**config.mk**
```make
export PLATFORM = asap7
export DESIGN_NAME = baopoco_delay_loader
export DESIGN_NICKNAME = d
export VERILOG_FILES = /design/src/rtl/baopoco_delay_loader.sv
export SDC_FILE = /design/constraint.sdc
export NUM_CORES = 1
export LEC_CHECK = 0
export BUFFER_PORTS_ARGS = -buffer_cell BUFx3_ASAP7_75t_R
export CAP_MARGIN = 30
export CORE_MARGIN = 1
export CORE_UTILIZATION = 41
export CORNER = BC
export CTS_CLUSTER_DIAMETER = 20
export DETAILED_ROUTE_END_ITERATION = 16
export MAX_ROUTING_LAYER = M5
export PLACE_DENSITY = 0.73
export SYNTH_ARGS = -nofsm -noshare
export SYNTH_HDL_FRONTEND = slang
export SYNTH_SLANG_ARGS = --single-unit
```
**constraint.sdc**
```tcl
# times in ps, capacitances in fF
create_clock -name user_clk -period 290 [get_ports user_clk]
set_input_delay 14.5 -clock user_clk [delete_from_list [all_inputs] [get_ports user_clk]]
set_output_delay 14.5 -clock user_clk [all_outputs]
set_load 1 [all_outputs]
```
**src/rtl/baopoco_delay_loader.sv**
```systemverilog
// baopoco_delay_loader
//   Sync-aligned loader for per-antenna coarse delays. A command word from the
//   delay_data software register is decoded on the rising edge of its load bit.
//   The word is range-checked, and the antenna/delay pair is held pending until
//   the next pipeline sync pulse, or applied at once when the immediate bit is set.
//   Applying a load writes the internal per-antenna delay table and issues a
//   one-cycle write strobe to the downstream coarse-delay buffers.
//
// Ports:
//   user_clk    in   sole clock, rising edge
//   user_rst_n  in   asynchronous active-low reset
//   delay_data  in   [31] load, [30] immediate, [29] err_clr, [19:16] antenna,
//                    [DELAY_W-1:0] delay
//   sync_in     in   one-cycle pipeline sync pulse
//   rd_addr     in   table read address
//   rd_delay    out  table[rd_addr], one-cycle latency
//   delay_we    out  one-cycle write strobe to the coarse-delay stage
//   delay_addr  out  antenna being written (holds when delay_we=0)
//   delay_val   out  delay being written (holds when delay_we=0)
//   pending     out  a load is captured and waiting for sync
//   load_cnt    out  count of applied loads, wrapping
//   err         out  sticky: rejected antenna or clamped delay
module baopoco_delay_loader #(
    parameter int N_ANT     = 8,
    parameter int ANT_W     = 3,
    parameter int DELAY_W   = 12,
    parameter int MAX_DELAY = 2047
) (
    input  logic               user_clk,
    input  logic               user_rst_n,
    input  logic [31:0]        delay_data,
    input  logic               sync_in,
    input  logic [ANT_W-1:0]   rd_addr,
    output logic [DELAY_W-1:0] rd_delay,
    output logic               delay_we,
    output logic [ANT_W-1:0]   delay_addr,
    output logic [DELAY_W-1:0] delay_val,
    output logic               pending,
    output logic [15:0]        load_cnt,
    output logic               err
);

    typedef enum logic [1:0] {IDLE, PEND, APPLY} state_t;

    // Saturate a requested delay to the largest legal value.
    function automatic logic [DELAY_W-1:0] clamp_delay(input logic [DELAY_W-1:0] raw);
        if (int'(raw) > MAX_DELAY) return DELAY_W'(MAX_DELAY);
        return raw;
    endfunction

    function automatic logic delay_over(input logic [DELAY_W-1:0] raw);
        return int'(raw) > MAX_DELAY;
    endfunction

    state_t             state_q, state_d;
    logic               load_prev_q, load_prev_d;
    logic               clr_prev_q, clr_prev_d;
    logic [ANT_W-1:0]   pend_addr_q, pend_addr_d;
    logic [DELAY_W-1:0] pend_val_q, pend_val_d;
    logic               delay_we_q, delay_we_d;
    logic [ANT_W-1:0]   delay_addr_q, delay_addr_d;
    logic [DELAY_W-1:0] delay_val_q, delay_val_d;
    logic [15:0]        load_cnt_q, load_cnt_d;
    logic               err_q, err_d;
    logic [DELAY_W-1:0] rd_delay_q, rd_delay_d;
    logic [DELAY_W-1:0] dly_tbl_q [N_ANT];
    logic [DELAY_W-1:0] dly_tbl_d [N_ANT];

    logic               load_edge, clr_edge, ant_ok, accept, imm;
    logic [3:0]         ant_f;
    logic [DELAY_W-1:0] raw_f;

    always_comb begin
        // Edge detectors reset to 1, so a bit held high through reset never fires.
        load_edge   = delay_data[31] & ~load_prev_q;
        clr_edge    = delay_data[29] & ~clr_prev_q;
        imm         = delay_data[30];
        ant_f       = delay_data[19:16];
        raw_f       = delay_data[DELAY_W-1:0];
        ant_ok      = int'(ant_f) < N_ANT;
        accept      = load_edge & ant_ok;

        load_prev_d  = delay_data[31];
        clr_prev_d   = delay_data[29];
        state_d      = state_q;
        pend_addr_d  = pend_addr_q;
        pend_val_d   = pend_val_q;
        delay_we_d   = 1'b0;
        delay_addr_d = delay_addr_q;
        delay_val_d  = delay_val_q;
        load_cnt_d   = load_cnt_q;
        err_d        = err_q;
        dly_tbl_d    = dly_tbl_q;
        rd_delay_d   = (int'(rd_addr) < N_ANT) ? dly_tbl_q[rd_addr] : '0;

        if (accept) begin
            pend_addr_d = ANT_W'(ant_f);
            pend_val_d  = clamp_delay(raw_f);
        end

        // A coincident sync in IDLE/PEND is never used for the load captured
        // in the same cycle: an accepted load takes priority over sync.
        case (state_q)
            IDLE: begin
                if (accept) state_d = imm ? APPLY : PEND;
            end
            PEND: begin
                if (accept)       state_d = imm ? APPLY : PEND;
                else if (sync_in) state_d = APPLY;
            end
            APPLY: begin
                dly_tbl_d[delay_addr_q] = delay_val_q;
                load_cnt_d              = load_cnt_q + 16'd1;
                if (accept) state_d = imm ? APPLY : PEND;
                else        state_d = IDLE;
            end
            default: state_d = IDLE;
        endcase

        // Strobe and write data are registered so they coincide with APPLY.
        if (state_d == APPLY) begin
            delay_we_d   = 1'b1;
            delay_addr_d = pend_addr_d;
            delay_val_d  = pend_val_d;
        end

        // Clear first so a same-cycle new error wins.
        if (clr_edge) err_d = 1'b0;
        if (load_edge && (!ant_ok || delay_over(raw_f))) err_d = 1'b1;
    end

    always_ff @(posedge user_clk or negedge user_rst_n) begin
        if (!user_rst_n) begin
            state_q      <= IDLE;
            load_prev_q  <= 1'b1;
            clr_prev_q   <= 1'b1;
            pend_addr_q  <= '0;
            pend_val_q   <= '0;
            delay_we_q   <= 1'b0;
            delay_addr_q <= '0;
            delay_val_q  <= '0;
            load_cnt_q   <= '0;
            err_q        <= 1'b0;
            rd_delay_q   <= '0;
            for (int i = 0; i < N_ANT; i++) dly_tbl_q[i] <= '0;
        end else begin
            state_q      <= state_d;
            load_prev_q  <= load_prev_d;
            clr_prev_q   <= clr_prev_d;
            pend_addr_q  <= pend_addr_d;
            pend_val_q   <= pend_val_d;
            delay_we_q   <= delay_we_d;
            delay_addr_q <= delay_addr_d;
            delay_val_q  <= delay_val_d;
            load_cnt_q   <= load_cnt_d;
            err_q        <= err_d;
            rd_delay_q   <= rd_delay_d;
            for (int i = 0; i < N_ANT; i++) dly_tbl_q[i] <= dly_tbl_d[i];
        end
    end

    assign rd_delay   = rd_delay_q;
    assign delay_we   = delay_we_q;
    assign delay_addr = delay_addr_q;
    assign delay_val  = delay_val_q;
    assign pending    = (state_q == PEND);
    assign load_cnt   = load_cnt_q;
    assign err        = err_q;

endmodule

```
# Word level (Yosys, flattened, before mapping)

Index checks and enable logic that the tools add are counted.

Bits of input ports: 38
Register bits after elaboration: 160

Muxes and demuxes: 21
$lt $le $gt $ge: 5
Bitwise logic cells: 7
$add $sub $neg: 1
Equal/unequal tests: 3
Reductions and logical operators: 6

Operator list:

| operator                                                                           | number |
|---|---|
| 96-bit bitwise mux                                                                 | 1 |
| 12-bit two-way mux                                                                 | 6 |
| 12-bit binary-select mux with 3-bit select                                         | 1 |
| 12-bit demux with 3-bit select                                                     | 1 |
| 16-bit by 1-bit adder with 16-bit output (second input constant)                   | 1 |
| 12-bit by 11-bit greater-than comparator with 1-bit output (second input constant) | 1 |
| 2-bit two-way mux                                                                  | 5 |
| 4-bit >= comparator (second input constant)                                        | 2 |
| 3-bit NOT with 4-bit output                                                        | 2 |
| 2-bit one-hot mux with 3 select lines                                              | 1 |
| 1-bit two-way mux                                                                  | 5 |
| 2-bit equality test (second input constant)                                        | 2 |
| 4-bit by 1-bit < comparator with 1-bit output (second input constant)              | 1 |
| 4-bit < comparator (second input constant)                                         | 1 |
| 1-bit bitwise AND                                                                  | 3 |
| 3-bit two-way mux                                                                  | 1 |
| 2-bit by 1-bit equality test with 1-bit output (second input constant)             | 1 |
| 1-bit logical AND                                                                  | 2 |
| 2-bit logical NOT                                                                  | 1 |
| 1-bit NOT                                                                          | 2 |
| 2-bit nonzero test                                                                 | 1 |
| 1-bit logical NOT                                                                  | 1 |
| 1-bit logical OR                                                                   | 1 |

# Depth between registers and ports, before layout

Word-level depth: 7
Depth in mapped cells: 8
Mapped depth without buffers: 5

# Least setup slack after synthesis

OpenSTA, ideal clock, no wires.

Path kind: register to register
Start: reg load_cnt_q[3], in the netlist load_cnt[3]
End: reg load_cnt_q[14], in the netlist load_cnt[14]
Library setup time: 15.2 ps
Setup slack: 85.3 ps
Stages on the path, launching flop included: 7
Data arrival time: 189.5 ps
Data required time: 274.8 ps
Path buffers: 1
Cells stage by stage: DFFASRHQNx1 -> OR3x1 -> OR4x1 -> BUFx6f -> OR4x2 -> OR4x1 -> XNOR2x1

Cells in the longest elaborated chain, start to end: 1

RTL lines:

| what                                     | RTL line | RTL |
|---|---|---|
| start: declaration                       | 63       | `logic [15:0] load_cnt_q, load_cnt_d;` |
| start signal: assignment                 | 155      | `load_cnt_q <= load_cnt_d;` |
| 16-bit by 1-bit adder with 16-bit output | 113      | `load_cnt_d = load_cnt_q + 16'd1;` |

Every way passes these cells.
A chain may end at the register's enable or synchronous reset.

# Worst setup path after layout

Start: reg state_q[0]
End: reg dly_tbl_q[10] (netlist bit)

Cells in the longest elaborated chain, start to end: 1

RTL lines:

| what                     | RTL line | RTL |
|---|---|---|
| start: declaration       | 55       | `state_t state_q, state_d;` |
| start signal: assignment | 147      | `state_q <= state_d;` |
| 2-bit equality test      | 103      | `case (state_q)` |
| end: declaration         | 66       | `logic [DELAY_W-1:0] dly_tbl_q [N_ANT];` |

Every way passes these cells.

==> run summary <==
outcome = finished, final reports clean
crit path DAT = 282 ps
Crit. End Element = flip-flop
maxcap violations = 0
library cell used as clock root buffer = BUFx4
first-pass GRT wire length = 3.58 mm
Worst VDD drop = 6.42 mV
total power density per cell area = 23600 mW/mm²
worst-path cell with the longest stage delay = DFFASRHQNx1
Detail Route M3 WL = 1.13 mm
critical path required time = 337 ps
maximum count of clock buffers along a single path = 2
number of buffers inserted by port buffering = 70
number of distinct library cells after synthesis = 24
diode count = 0
mean post-synth cell area = 0.148 µm²
RSZ-0062 raised after global routing = false
Most common cell on crit path = OR3x1
summed negative setup slack over all endpoints = 0 ps
routed length on M4 = 192 µm
path type of the worst min-delay path = input port to flip-flop
pin slew with the least headroom to its limit = 169 ps
M2 Routed Length = 866 µm
total number of vias = 7588
Starting Density = 0.413
global-route total usage across every layer = 0.106
number of vias per cell after detailed routing = 6.40
post-DP HPWL = 1.44 mm
number of cells produced by synthesis = 759
relative max-transition margin = 0.471
clock net sink count = 159
pin count of the biggest net entering global routing = 68
die height = 18.6 µm
sequential cell area fraction in the yosys report = 0.536
fraction of the cycle the final worst path needs = 0.810
non-filler cells, final = 1185
Synthesis Warnings = 1
most frequent cells in the layout = 159 x DFFASRHQNx1, 159 x TIEHIx1, 137 x OA21x2
layout-stage area growth over the synthesis result = 22.9%
post-synthesis instance area = 112 µm²
layout cell share with drive strength beyond 1 = 0.381
total instance count after detailed placement = 1072
routability cong. = 0.584
sequence of cells on the critical path = INVx4, OR3x1, OR3x1, BUFx3, NAND2x1, OA21x2
number of levels in the clock H-tree = 4
post-route antenna net violation count = 0
total internal power = 2.28 mW
top layer in use = M5
Setup violations, final = 0
wire length reported by the detailed router = 2.24 mm
switching component of the power = 0.981 mW
net switching share of the total power = 0.301
Clock Pin Slew Worst Setup and Hold Paths = 13 ps
part of the power in combinational logic = 0.322
Routed wire per std cell = 1.89 µm
DRC viols = 0
placeable core region = 272 µm²
Clk Latency, worst-skew pair = 65 ps
final number of max-transition violations = 0
Seq pwr share = 0.443
clock network fraction of total power = 0.235
Async SR Flop Fraction = 1.00
category of the critical setup timing path = flip-flop to flip-flop
TritonCTS Buffers = 17
register bit count reported by yosys = 159
vias in the first global route = 7004
final hold viol count = 0
cell row count = 61
leakage = 68.1 nW
clock tree from TritonCTS = done
commonest register cell after synthesis = DFFASRHQNx1
final core utilization = 0.508
crit-path max FO = 14
die area = 345 µm²
Setup Skew = 5.40 ps
chip width = 18.6 µm
largest stage delay on the critical path = 61 ps
number of top-level pins = 84
number of iterations in the first detailed-routing pass = 4
GR Overflow Total = 0
number of nets at the end of the flow = 1089
Worst setup SP type = flip-flop
DRC violation total after the first TritonRoute iteration = 119
timing-limited maximum frequency = 4260 MHz
final critical delay including setup and external delays = 235 ps
-- kinds of logic (layout without fill, tap and decap cells) --
logic type,Yosys count,after routing,share of synthesized area
AO/OA/AOI/OAI,221,221,0.204
XOR/XNOR,12,12,0.0172
buffers and inverters,150,296,0.0730
flip-flops,159,159,0.536
other,1,159,0.000389
AND/OR/NAND/NOR,216,216,0.170
-- per-layer routing --
metal,GRT usage,vias up
M5,0.0187,0
M2,0.195,4250
M3,0.166,400
M4,0.0197,56
M7,-,-
M1,-,2882
M6,-,0
-- cells in the mapped netlist, types with 2 or more instances --
master,number,area (µm²)
OR2x2,13,1.14
AO21x1,31,2.71
OAI21x1,15,1.75
BUFx2,47,3.43
OR4x2,2,0.233
OA211x2,36,4.20
OR3x1,38,3.32
INVx1,98,4.29
OA21x2,137,14.0
BUFx3,3,0.262
NOR2x1,6,0.525
AND3x1,7,0.612
NAND2x1,136,11.9
XNOR2x2,11,1.76
DFFASRHQNx1,159,60.3
OR4x1,6,0.612
AND2x2,7,0.612
-- layout make-up --
cell class	instances	area, µm²
clock buffers	21	4.24
clock inverters	10	1.12
fillers	1363	134
inverters	99	4.37
multi-input cells	449	43.9
flip-flops and latches	159	60.3
well taps	122	3.56
tie cells	159	6.95
repair buffers	166	13.8
-- through the flow --
step	instance area [µm²]	hold WS, ps	setup slack (ps)	power, mW
2_1_floorplan	119	-11.3	85.3	2.28
3_3_place_gp	127	15.4	66.0	2.47
3_5_place_dp	127	15.4	63.7	2.48
4_1_cts	138	0.281	56.7	3.27
5_1_grt	138	0.853	48.2	3.36
6_report	138	1.09	55.1	3.26
-- repair_timing --
| action | CTS | global route |
|---|---|---|
| hold buffers | 80 | 2 |
| resized for setup | 0 | 0 |
| endpoints found under the hold margin | 75 | 2 |
| setup buffers | 0 | 0 |
-- worst paths after layout --
| check | start | endpoint | slack, ps | cells after the start |
|---|---|---|---|---|
| worst max-delay path | state_q[0] | dly_tbl_q[10] | 55 | 6 |
| worst min-delay path | delay_data[11] | pend_val_q[6] | 1 | 4 |
| worst max register to register | state_q[0] | dly_tbl_q[10] | 55 | 6 |
| worst min register to register | pend_val_q[11] | pend_val_q[11] | 40 | 1 |
| max in group asynchronous | user_rst_n | load_prev_q | 210 | 6 |
| min in group asynchronous | user_rst_n | pend_val_q[9] | 8 | 6 |
-- registers in the layout, summed over array words and instances (netlist names) --
register / flops
pend_val_q: 12
pend_addr_q: 3
err: 1
load_prev_q: 1
delay_we: 1
clr_prev_q: 1
delay_addr: 3
delay_val: 12
dly_tbl_q: 96
load_cnt: 16
rd_delay: 12
state_q: 1
-- power by group through the flow --
stage | registers [mW] | clock network (mW) | logic [mW]
after floorplan | 1.44 | 0 | 0.843
after global placement | 1.46 | 0 | 1.01
after detailed placement | 1.46 | 0 | 1.02
after CTS | 1.45 | 0.773 | 1.05
after global routing | 1.46 | 0.797 | 1.10
final | 1.45 | 0.767 | 1.05
-- worst max-delay path: cells and delay by family, from the launching register on --
kind                   cells  cell delay, ps
DFF                        1              61
buffers and inverters      2              48
AOI/OAI and AO/OA          1              17
and+or+nand+nor            3              86
(Power assumes the default switching activity.)
